==> config.mk <==
export PLATFORM = ihp-sg13g2
export DESIGN_NAME = qs_srt_fetch
export DESIGN_NICKNAME = d
export VERILOG_FILES = /design/src/rtl/qs_srt_pkg.sv /design/src/rtl/qs_srt_fetch_queue.sv /design/src/rtl/qs_srt_fetch.sv
export SDC_FILE = /design/constraint.sdc
export NUM_CORES = 1
export LEC_CHECK = 0
export BUFFER_PORTS_ARGS = -buffer_cell sg13g2_buf_2
export CELL_PAD_IN_SITES_DETAIL_PLACEMENT = 0
export CELL_PAD_IN_SITES_GLOBAL_PLACEMENT = 1
export CORE_MARGIN = 17
export CORE_UTILIZATION = 45
export CTS_CLUSTER_SIZE = 5
export DETAILED_ROUTE_END_ITERATION = 8
export PLACE_DENSITY = 0.79
export SYNTH_ARGS = -nofsm -noshare
export SYNTH_HDL_FRONTEND = slang
export SYNTH_HIERARCHICAL = 1
export SYNTH_SLANG_ARGS = --single-unit
==> constraint.sdc <==
create_clock -name clk -period 2 [get_ports clk]
set_input_delay 0.2 -clock clk [delete_from_list [all_inputs] [get_ports clk]]
set_output_delay 0.2 -clock clk [all_outputs]
set_load 0.01 [all_outputs]
==> src/rtl/qs_srt_pkg.sv <==
// Shared types for the SRT micro-sequencer fetch stage.
package qs_srt_pkg;

    localparam int unsigned SRT_PC_W    = 8;
    localparam int unsigned INST_W      = 32;
    localparam int unsigned FETCH_Q_N   = 2;
    localparam int unsigned FETCH_CNT_W = 2;

    typedef logic [SRT_PC_W-1:0] pc_t;
    typedef logic [INST_W-1:0]   inst_t;

    typedef enum logic {
        IDLE = 1'b0,
        RUN  = 1'b1
    } fetch_state_t;

    typedef struct packed {
        inst_t inst;
        pc_t   pc;
    } fetch_entry_t;

endpackage

==> src/rtl/qs_srt_fetch_queue.sv <==
// Two-entry fetch FIFO; head is always entry 0 so it comes straight from a register.
module qs_srt_fetch_queue
    import qs_srt_pkg::*;
(
    input  logic                   clk,
    input  logic                   rst,
    input  logic                   flush,
    input  logic                   push,
    input  fetch_entry_t           push_data,
    input  logic                   pop,
    output fetch_entry_t           head,
    output logic                   empty,
    output logic [FETCH_CNT_W-1:0] count
);

    fetch_entry_t           ent0;
    fetch_entry_t           ent1;
    logic [FETCH_CNT_W-1:0] cnt;
    logic                   pop_ok;

    assign pop_ok = pop & (cnt != FETCH_CNT_W'(0));

    always_ff @(posedge clk) begin
        if (rst) begin
            cnt  <= '0;
            ent0 <= '0;
            ent1 <= '0;
        end else if (flush) begin
            cnt <= '0;
        end else begin
            case ({push, pop_ok})
                2'b10: begin
                    if (cnt == FETCH_CNT_W'(0)) ent0 <= push_data;
                    else                        ent1 <= push_data;
                    cnt <= cnt + FETCH_CNT_W'(1);
                end
                2'b01: begin
                    ent0 <= ent1;
                    cnt  <= cnt - FETCH_CNT_W'(1);
                end
                // Full push+pop shifts the younger entry up and refills the tail.
                2'b11: begin
                    if (cnt == FETCH_CNT_W'(1)) begin
                        ent0 <= push_data;
                    end else begin
                        ent0 <= ent1;
                        ent1 <= push_data;
                    end
                end
                default: ;
            endcase
        end
    end

    assign head  = ent0;
    assign empty = (cnt == FETCH_CNT_W'(0));
    assign count = cnt;

endmodule

==> src/rtl/qs_srt_fetch.sv <==
// Fetch stage: PC, ROM issue, 2-entry instruction queue, redirect/halt handling.
module qs_srt_fetch
    import qs_srt_pkg::*;
#(
    parameter int unsigned PC_W = 8,
    parameter int unsigned Q_N  = 2
) (
    input  logic            clk,
    input  logic            rst,
    input  logic            start_vld,
    input  logic [PC_W-1:0] start_pc,
    output logic            start_rdy,
    output logic            rom_en,
    output logic [PC_W-1:0] rom_addr,
    input  inst_t           rom_dout,
    input  logic            redirect_vld,
    input  logic [PC_W-1:0] redirect_pc,
    input  logic            halt,
    output logic            fetch_vld,
    output inst_t           fetch_inst,
    output logic [PC_W-1:0] fetch_pc,
    input  logic            fetch_rdy,
    output logic            busy
);

    fetch_state_t           state;
    logic [PC_W-1:0]        pc;
    logic [PC_W-1:0]        pend_pc;
    logic                   pend;
    logic                   kill;

    fetch_entry_t           q_din;
    fetch_entry_t           q_head;
    logic                   q_empty;
    logic [FETCH_CNT_W-1:0] q_count;

    logic                   pop;
    logic                   flush;
    logic                   push;
    logic [2:0]             occ;

    // Issue when the slot will be free by the time the data returns.
    always_comb begin
        pop      = !q_empty & fetch_rdy;
        flush    = (state == RUN) & (redirect_vld | halt);
        push     = pend & !kill & !flush;
        occ      = 3'(q_count) + 3'(pend & !kill);
        rom_en   = (state == RUN) && ((occ - 3'(pop)) < 3'(Q_N));
        rom_addr = pc;
        q_din.inst = rom_dout;
        q_din.pc   = pc_t'(pend_pc);
    end

    always_ff @(posedge clk) begin
        if (rst) begin
            state   <= IDLE;
            pc      <= '0;
            pend_pc <= '0;
            pend    <= 1'b0;
            kill    <= 1'b0;
        end else begin
            pend <= rom_en;
            kill <= rom_en & flush;
            if (rom_en) pend_pc <= pc;
            case (state)
                IDLE: begin
                    if (start_vld) begin
                        state <= RUN;
                        pc    <= start_pc;
                    end
                end
                RUN: begin
                    if (halt)              state <= IDLE;
                    else if (redirect_vld) pc    <= redirect_pc;
                    else if (rom_en)       pc    <= PC_W'(pc + 1'b1);
                end
                default: state <= IDLE;
            endcase
        end
    end

    qs_srt_fetch_queue u_queue (
        .clk       (clk),
        .rst       (rst),
        .flush     (flush),
        .push      (push),
        .push_data (q_din),
        .pop       (pop),
        .head      (q_head),
        .empty     (q_empty),
        .count     (q_count)
    );

    assign fetch_vld  = !q_empty;
    assign fetch_inst = q_head.inst;
    assign fetch_pc   = PC_W'(q_head.pc);
    assign start_rdy  = (state == IDLE);
    assign busy       = (state == RUN);

endmodule

==> flow_metrics.py, run 1 <==
metrics = {
    "run_status": {
        "status": "finished, violations left",
        "violations": "max-fanout violations",
    },
    "setup_path": {
        "crit_start": "u_queue/count[1]",
        "r2r_cells": 11,
        "crit_family": "buffers and inverters",
        "critPathMaxFanout": 8,
        "cpPeakStageDelay_ns": 0.20,
        "cp.depth": 10,
        "r2r_end": "u_queue/head[15]",
        "crit_type": "reg2out",
        "crit_arrival_ns": 1.54,
        "slowest_stage": "dfrbpq_1",
        "rrSetupSlack_ns": 0.31,
        "end_kind": "output pin",
        "crit_buf_inv": 6,
        "worst_path_most_repeated_cell": "inv_1",
        "rr_startpoint": "u_queue/count[1]",
        "crit_chain": "or2_2 -> inv_1 -> nand2b_1 -> inv_1 -> buf_1 -> a21o_1 -> nand4_1 -> buf_1 -> inv_1 -> buf_2",
        "critPathRequiredTime_ns": 1.80,
        "crit_path_start_kind": "register",
        "critPathCapture": "rom_en",
    },
    "hold_path": {
        "holdCritPathClass": "in2reg",
    },
    "pwr": {
        "ir_drop_uv": 14160,
        "leakage_nw": 623.8,
        "power_density_mw_per_mm2": 418.5,
        "totalPowerFinal_mw": 4.992,
    },
    "floorplanning": {
        "tap_cells": 0,
        "die_w_um": 180.7,
        "die_area_mm2": 0.03264,
        "initial_core_util": 0.4618,
        "dieHeight_um": 180.7,
        "fp.coreArea_mm2": 0.02096,
        "io_pins": 106,
        "rows": 38,
    },
    "placement": {
        "numPortBuffers": 105,
        "dp_hpwl_mm": 15.04,
        "placed_cells": 803,
        "gp_congestion": 0.5186,
    },
    "grt": {
        "grt_pass1_wl_mm": 30.90,
        "grt.overflow.total": 0,
        "gr-usage-all-layers": 0.08065,
        "grt_pass1_vias": 4832,
        "grt_max_degree": 17,
        "antenna_found_initial": 0,
    },
    "synthesis": {
        "synth.avg_cell_area_um2": 16.72,
        "synth_cell_type_count": 33,
        "yosysWarnings": 4,
        "yosysSeqAreaShare": 0.5112,
        "syn_area_mm2": 0.009680,
        "ys_seq_elements": 101,
        "ys.flop_type": "dfrbpq_1",
        "synth_cells": 579,
    },
    "timing": {
        "finalSetupViolations": 0,
        "whs_ns": 0.08104,
        "drv_fanout": 1,
        "setup_tns_ns": 0,
        "final_hold_viol_count": 0,
        "rsz0062_at_grt": "no",
        "relSlewSlack": 0.8448,
        "period_needed_ns": 1.736,
        "max_freq_ghz": 0.5762,
        "final_max_slew_viol_count": 0,
        "tightest_slew_ns": 0.3890,
        "fin_crit_sh": 0.8678,
        "skew_ns": 0.01012,
    },
    "clocking": {
        "htreeDepth": 4,
        "cts.path.max_buffers": 2,
        "post_cts.repair.setup_buffers": 0,
        "ctsHoldBuffers": 0,
        "cts_root_buf": "buf_8",
        "clkTransAtPathRegs_ns": 0.03,
        "cts_buffers": 17,
        "ctsResizeCount": 0,
        "clock_sinks": 101,
        "tritoncts": "done",
        "clk_latency_ns": 0.30,
    },
    "final_layout": {
        "nNetsFinal": 876,
        "final_common_cell": "buf_2",
        "final_cell_mix": "buf_2 (107), dfrbpq_1 (101), tiehi (101)",
        "syn_to_final_growth_pct": 23.22,
        "fill_cells": 1172,
        "diodes": 0,
        "stdcell_count": 831,
        "multi_input_area_mm2": 0.003868,
        "seq_area_mm2": 0.004948,
        "utilization": 0.5691,
        "drive_above_1_share": 0.1649,
    },
    "detailed_routing": {
        "via_per_inst": 5.490,
        "num_vias": 4562,
        "wl_per_cell_um": 22.62,
        "drtPass1Iterations": 4,
        "antenna_left": 0,
        "drt_iter0_markers": 233,
        "drc": 0,
        "wirelength_mm": 18.80,
    },
    "job": {
        "maxCapViolCount": 0,
    },
}
## worst register-to-register path: stages (launching register included)
cell	delay, ns
dfrbpq_1	0.20
or2_2	0.11
inv_1	0.04
nand2b_1	0.10
inv_1	0.12
buf_1	0.16
buf_1	0.18
buf_1	0.18
buf_1	0.17
and2_1	0.12
a221oi_1	0.06
nor3_1	0.12
## cell type report
cell class,instances,share of cell area
clock inverters,11,0.005020
flip-flops and latches,101,0.4148
tie cells,101,0.06145
inverters,18,0.008214
multi-input cells,408,0.3243
repair buffers,175,0.1234
clock buffers,17,0.06282
## cell families after synthesis
group / after synthesis / share of synthesized area
simple gates: 271 / 0.2307
compound gates: 124 / 0.1468
flops: 101 / 0.5112
buf+inv: 68 / 0.08772
xor+xnor: 7 / 0.01050
mux: 6 / 0.01162
other cells: 2 / 0.001500
## per-stage QoR
stage          setup slack (ns)  cell area [um2]
2_1_floorplan            0.4959            10400
3_3_place_gp             0.3828            11120
3_5_place_dp             0.2843            11120
4_1_cts                  0.2424            11930
5_1_grt                 0.08600            11930
6_report                 0.2645            11930
## report_power, final
group	switching, mW	total (mW)	internal [mW]
Combinational	0.190	0.322	0.131
Clock	0.600	1.81	1.21
Sequential	0.0330	2.86	2.82
## how the worst min path moves through the flow
| stage | startpoint | to | slack (ns) | cells after the start |
|---|---|---|---|---|
| finish | rom_dout[18] | u_queue/ent1[26] | 0.08 | 3 |
| detailed placement | u_queue/ent1[37] | u_queue/ent1[37] | 0.29 | 2 |
| floorplan | rst | rom_addr[2] | 0.26 | 1 |
| global route | rom_dout[12] | u_queue/ent1[20] | 0.05 | 3 |
| CTS | rom_dout[18] | u_queue/ent1[26] | 0.06 | 3 |
| global placement | u_queue/ent1[20] | u_queue/ent1[20] | 0.29 | 2 |
## cells in the mapped netlist (2+ instances only)
library cell / instances / share of area
nor3_1: 46 / 0.043
a21o_1: 3 / 0.0039
or2_1: 3 / 0.0028
xnor2_1: 7 / 0.010
buf_4: 7 / 0.010
nand4_1: 4 / 0.0045
nand2b_1: 5 / 0.0047
dfrbpq_1: 101 / 0.51
nor2b_1: 8 / 0.0075
nand2_1: 98 / 0.073
buf_1: 15 / 0.011
a21oi_1: 55 / 0.052
tiehi: 2 / 0.0015
o21ai_1: 13 / 0.012
buf_8: 19 / 0.046
or2_2: 5 / 0.0056
a221oi_1: 50 / 0.075
mux2_1: 4 / 0.0075
inv_1: 18 / 0.010
and2_1: 45 / 0.042
a21oi_2: 2 / 0.0030
buf_2: 7 / 0.0066
nand3_1: 3 / 0.0028
dlygate4sd2_1: 2 / 0.0030
mux2_2: 2 / 0.0041
nor2_1: 48 / 0.036
## metal layers
metal   track usage  routed length [um]  share of wire
Metal2       0.1970                9902           0.53
Metal3       0.1317                8549           0.45
Metal4     0.001367                 340          0.018
Metal5            0                   6        0.00032
## state kept, by name, indices dropped and copies added (netlist names)
signal         count
busy               1
kill               1
pend               1
pend_pc            8
rom_addr           8
u_queue/count      2
u_queue/ent1      40
u_queue/head      40
(Power assumes the default switching activity.)
==> run 2: changes to the inputs <==
--- a/config.mk
+++ b/config.mk
@@ -14,2 +14,3 @@
 export DETAILED_ROUTE_END_ITERATION = 8
+export MAX_ROUTING_LAYER = Metal4
 export PLACE_DENSITY = 0.79
--- a/constraint.sdc
+++ b/constraint.sdc
@@ -3,2 +3,2 @@
 set_output_delay 0.2 -clock clk [all_outputs]
-set_load 0.01 [all_outputs]
+set_load 0.1 [all_outputs]
==> flow_metrics.py, run 2 (same netlist as run 1, synthesis figures left out) <==
metrics = {
    "placement": {
        "placed_cells": 799,
        "gp_congestion": 0.6768,
        "place_area_mm2": 0.01113,
        "numPortBuffers": 105,
        "dp_hpwl_mm": 15.37,
    },
    "clocking": {
        "ctsHoldBuffers": 0,
        "ctsResizeCount": 0,
        "post_cts.repair.setup_buffers": 2,
        "tritoncts": "done",
        "htreeDepth": 4,
        "cts_buffers": 17,
        "cts_root_buf": "buf_8",
        "clkTransAtPathRegs_ns": 0.03,
        "clock_sinks": 101,
        "cts.path.max_buffers": 2,
        "clk_latency_ns": 0.30,
    },
    "detailed_routing": {
        "drtPass1Iterations": 4,
        "drc": 0,
        "num_vias": 4590,
        "wl_metal2_mm": 10.23,
        "via_per_inst": 5.537,
        "drt_iter0_markers": 168,
        "dr_wl_metal3_mm": 8.750,
        "wl_per_cell_um": 23.26,
        "antenna_left": 0,
        "route.metal4.wl_um": 297,
        "wirelength_mm": 19.28,
    },
    "grt": {
        "grt_pass1_wl_mm": 31.20,
        "grt_max_degree": 17,
        "grt_pass1_vias": 4953,
        "gr-usage-all-layers": 0.1132,
        "grt.overflow.total": 0,
        "antenna_found_initial": 0,
    },
    "setup_path": {
        "cpPeakStageDelay_ns": 0.23,
        "end_kind": "output pin",
        "crit_chain": "or2_2 -> inv_1 -> nand2b_1 -> inv_1 -> buf_1 -> a21o_1 -> nand4_1 -> buf_2 -> inv_1 -> buf_16",
        "crit_path_start_kind": "register",
        "crit_type": "reg2out",
        "critPathMaxFanout": 8,
        "crit_arrival_ns": 1.59,
        "critPathRequiredTime_ns": 1.80,
        "worst_path_most_repeated_cell": "inv_1",
        "crit_family": "buffers and inverters",
        "crit_buf_inv": 6,
        "slowest_stage": "dfrbpq_1",
    },
    "timing": {
        "tightest_slew_ns": 0.3810,
        "setup_tns_ns": 0,
        "final_max_slew_viol_count": 0,
        "max_freq_ghz": 0.5598,
        "period_needed_ns": 1.786,
        "final_hold_viol_count": 0,
        "whs_ns": 0.06598,
        "rsz0062_at_grt": "no",
        "fin_crit_sh": 0.8932,
        "drv_fanout": 1,
        "relSlewSlack": 0.8480,
        "finalSetupViolations": 0,
        "skew_ns": 0.005848,
    },
    "final_layout": {
        "utilization": 0.5706,
        "final_cell_mix": "buf_2 (110), dfrbpq_1 (101), tiehi (101)",
        "diodes": 0,
        "stdcell_area_mm2": 0.01196,
        "stdcell_count": 829,
        "final_common_cell": "buf_2",
        "drive_above_1_share": 0.1713,
        "nNetsFinal": 874,
        "syn_to_final_growth_pct": 23.54,
    },
    "job": {
        "maxCapViolCount": 0,
    },
    "floorplanning": {
        "tap_cells": 0,
        "dieHeight_um": 180.7,
        "rows": 38,
        "io_pins": 106,
        "fp.coreArea_mm2": 0.02096,
        "initial_core_util": 0.4618,
        "die_area_mm2": 0.03264,
        "die_w_um": 180.7,
    },
    "pwr": {
        "power_density_mw_per_mm2": 435.9,
        "leakage_nw": 616.5,
        "ir_drop_uv": 3449,
    },
    "run_status": {
        "violations": "max-fanout violations",
        "status": "finished, violations left",
    },
    "hold_path": {
        "holdCritPathClass": "in2reg",
    },
}
-- run 2: through the flow --
| step | setup slack (ns) | total power [mW] |
|---|---|---|
| finish | 0.2137 | 5.212 |
| global route | 0.04893 | 5.372 |
| CTS | 0.2151 | 5.247 |
| detailed placement | 0.2692 | 3.410 |
| global placement | 0.3074 | 3.404 |
| floorplan | 0.1297 | 3.284 |
-- run 2: final timing paths --
| path | startpoint | end | slack (ns) | depth (start not counted) |
|---|---|---|---|---|
| worst max-delay path | u_queue/count[0] | rom_en | 0.21 | 10 |
| worst min-delay path | rst | pend_pc[4] | 0.07 | 2 |
| worst max register to register | u_queue/count[0] | u_queue/ent1[31] | 0.30 | 10 |
| worst min register to register | u_queue/ent1[16] | u_queue/ent1[16] | 0.29 | 2 |
-- run 2: cell type report --
class                      count  area (um2)
clock buffer                  17       749.3
clock inverter                11       59.88
timing repair buffer         173        1501
multi-input combinational    408        3868
tie                          101       733.0
sequential                   101        4948
inverter                      18       99.79
fill                        1187        9001
-- run 2: layer usage --
layer	share of wire	track usage
Metal4	0.015	0.0004102
Metal2	0.53	0.2033
Metal5	0	-
Metal3	0.45	0.1305
-- run 2: where the power goes --
group | internal (mW) | switching, mW
registers | 2.82 | 0.0348
logic | 0.139 | 0.390
clock network | 1.21 | 0.610
==> run 3: changes to the inputs <==
Settings changed: CORE_UTILIZATION 45 to 44, PLACE_DENSITY 0.79 to 0.78, SYNTH_HIERARCHICAL 1 to default.
==> flow_metrics.py, run 3 <==
metrics = {
    "timing": {
        "fin_crit_sh": 0.7887,
        "whs_ns": 0.08274,
        "setup_tns_ns": 0,
        "max_freq_ghz": 0.6339,
        "rsz0062_at_grt": "no",
        "fin_ws_ns": 0.4226,
        "drv_fanout": 1,
        "finalSetupViolations": 0,
        "final_hold_viol_count": 0,
        "skew_ns": 0.006867,
        "period_needed_ns": 1.577,
        "relSlewSlack": 0.8896,
        "final_max_slew_viol_count": 0,
        "tightest_slew_ns": 0.2769,
    },
    "pwr": {
        "power_density_mw_per_mm2": 451.9,
        "ir_drop_uv": 5863,
        "totalPowerFinal_mw": 5.279,
        "leakage_nw": 635.5,
    },
    "setup_path": {
        "crit_type": "reg2out",
        "crit_start": "u_queue.count[1]",
        "rr_startpoint": "pend",
        "crit_arrival_ns": 1.38,
        "rrSetupSlack_ns": 0.58,
        "r2r_end": "u_queue.head[5]",
        "end_kind": "output pin",
        "critPathRequiredTime_ns": 1.80,
        "critPathMaxFanout": 8,
        "critPathCapture": "rom_en",
        "crit_path_start_kind": "register",
        "r2r_cells": 7,
    },
    "synthesis": {
        "ys.flop_type": "dfrbpq_1",
        "synth.most_common_cell": "dfrbpq_1",
        "ys_seq_elements": 101,
        "yosysTopAreaCellShare": 0.5253,
        "synth.avg_cell_area_um2": 16.64,
        "yosysSeqAreaShare": 0.5253,
        "synth_cell_type_count": 32,
        "synth_top_cells_by_area": "dfrbpq_1 (53%), a21oi_1 (8.5%), nand2_1 (6.7%)",
        "netlist_top_cells_count": "dfrbpq_1 (101), a21oi_1 (88), nand2_1 (87), o21ai_1 (56), and2_1 (52)",
        "synth_cells": 566,
        "yosysTopAreaCell": "dfrbpq_1",
        "syn_area_mm2": 0.009420,
        "yosysWarnings": 1,
    },
    "run_status": {
        "violations": "max-fanout violations",
        "status": "finished, violations left",
    },
    "floorplanning": {
        "rows": 38,
        "tap_cells": 0,
        "fp.coreArea_mm2": 0.02096,
        "dieHeight_um": 180.3,
        "die_w_um": 180.3,
        "die_area_mm2": 0.03252,
        "io_pins": 106,
        "initial_core_util": 0.4494,
    },
    "grt": {
        "grt_pass1_wl_mm": 29.48,
        "antenna_found_initial": 0,
        "gr-usage-all-layers": 0.1076,
        "grt_pass1_vias": 4609,
        "grt.overflow.total": 0,
        "grt_max_degree": 17,
    },
    "detailed_routing": {
        "num_vias": 4378,
        "antenna_left": 0,
        "wirelength_mm": 18.49,
        "drtPass1Iterations": 4,
        "via_per_inst": 5.425,
        "drc": 0,
        "drt_iter0_markers": 184,
        "wl_per_cell_um": 22.91,
    },
    "clocking": {
        "cts_root_buf": "buf_8",
        "clkTransAtPathRegs_ns": 0.03,
        "cts_buffers": 17,
        "ctsHoldBuffers": 0,
        "ctsResizeCount": 0,
        "clock_sinks": 101,
        "post_cts.repair.setup_buffers": 0,
        "tritoncts": "done",
        "clk_latency_ns": 0.30,
        "cts.path.max_buffers": 2,
        "htreeDepth": 4,
    },
    "final_layout": {
        "stdcell_count": 807,
        "syn_to_final_growth_pct": 24.00,
        "final_cell_mix": "buf_2 (108), dfrbpq_1 (101), tiehi (101)",
        "nNetsFinal": 852,
        "seq_area_mm2": 0.004948,
        "utilization": 0.5573,
        "final_common_cell": "buf_2",
        "drive_above_1_share": 0.1636,
        "fill_cells": 1186,
        "stdcell_area_mm2": 0.01168,
        "multi_input_area_mm2": 0.003738,
        "diodes": 0,
    },
    "job": {
        "maxCapViolCount": 0,
    },
    "placement": {
        "dp_hpwl_mm": 14.52,
        "numPortBuffers": 105,
        "gp_congestion": 0.6383,
        "placed_cells": 779,
        "place_area_mm2": 0.01087,
        "dp_slack_ns": 0.4285,
    },
    "hold_path": {
        "holdCritPathClass": "in2reg",
    },
}
## run 3: cell count changes after synthesis, moves of 6 or more
cell | previous run | this run
a21oi_1 | 55 | 88
a221oi_1 | 50 | 3
a22oi_1 | 1 | 44
and2_1 | 45 | 52
buf_1 | 15 | 21
buf_8 | 19 | 12
inv_1 | 18 | 7
mux2_1 | 4 | 11
nand2_1 | 98 | 87
nor2_1 | 48 | 14
nor3_1 | 46 | 5
o21ai_1 | 13 | 56
## run 3: how the worst min path moves through the flow
stage	from	to	slack (ns)	cells after the start
2_1_floorplan	u_queue.ent1[10]	u_queue.ent1[10]	0.28	2
6_report	rst	busy	0.08	2
3_3_place_gp	u_queue.ent1[12]	u_queue.ent1[12]	0.28	2
4_1_cts	rom_dout[3]	u_queue.ent1[11]	0.07	3
3_5_place_dp	u_queue.ent1[8]	u_queue.ent1[8]	0.29	2
5_1_grt	rom_dout[29]	u_queue.ent1[37]	0.07	3
## run 3: where the power goes
part | internal, mW | switching [mW] | total, mW
Clock | 1.21 | 0.601 | 1.82
Sequential | 2.84 | 0.0374 | 2.88
Combinational | 0.147 | 0.440 | 0.587
## run 3: kinds of logic after synthesis
| logic type | Yosys count | share of synthesized area |
|---|---|---|
| AO/OA/AOI/OAI | 197 | 0.2023 |
| flip-flops | 101 | 0.5253 |
| multiplexers | 11 | 0.02119 |
| XOR/XNOR | 3 | 0.004623 |
| AND/OR/NAND/NOR | 191 | 0.1686 |
| other | 1 | 0.0007706 |
| buffers and inverters | 62 | 0.07725 |
## run 3: metal layers
layer,up-vias,GRT usage,part of all wire,wire length [um]
Metal1,2413,-,-,-
Metal5,-,-,0,0
Metal3,65,0.1231,0.44,8121
Metal2,1900,0.1948,0.54,10010
Metal4,0,0,0.020,364
## run 3: area by class of cell
cell class                 instances  share of cell area
timing repair buffer             168              0.1212
multi-input combinational        402              0.3200
tie                              101             0.06275
inverter                           7            0.003262
sequential                       101              0.4236
clock buffer                      17             0.06415
clock inverter                    11            0.005126
## run 3: critical path, cell delays in order, from the launching register on
cell and delay (ns):
dfrbpq_1 0.17, buf_1 0.13, nand3b_1 0.07, and3_1 0.17
nand3_1 0.25, inv_1 0.07, buf_2 0.22
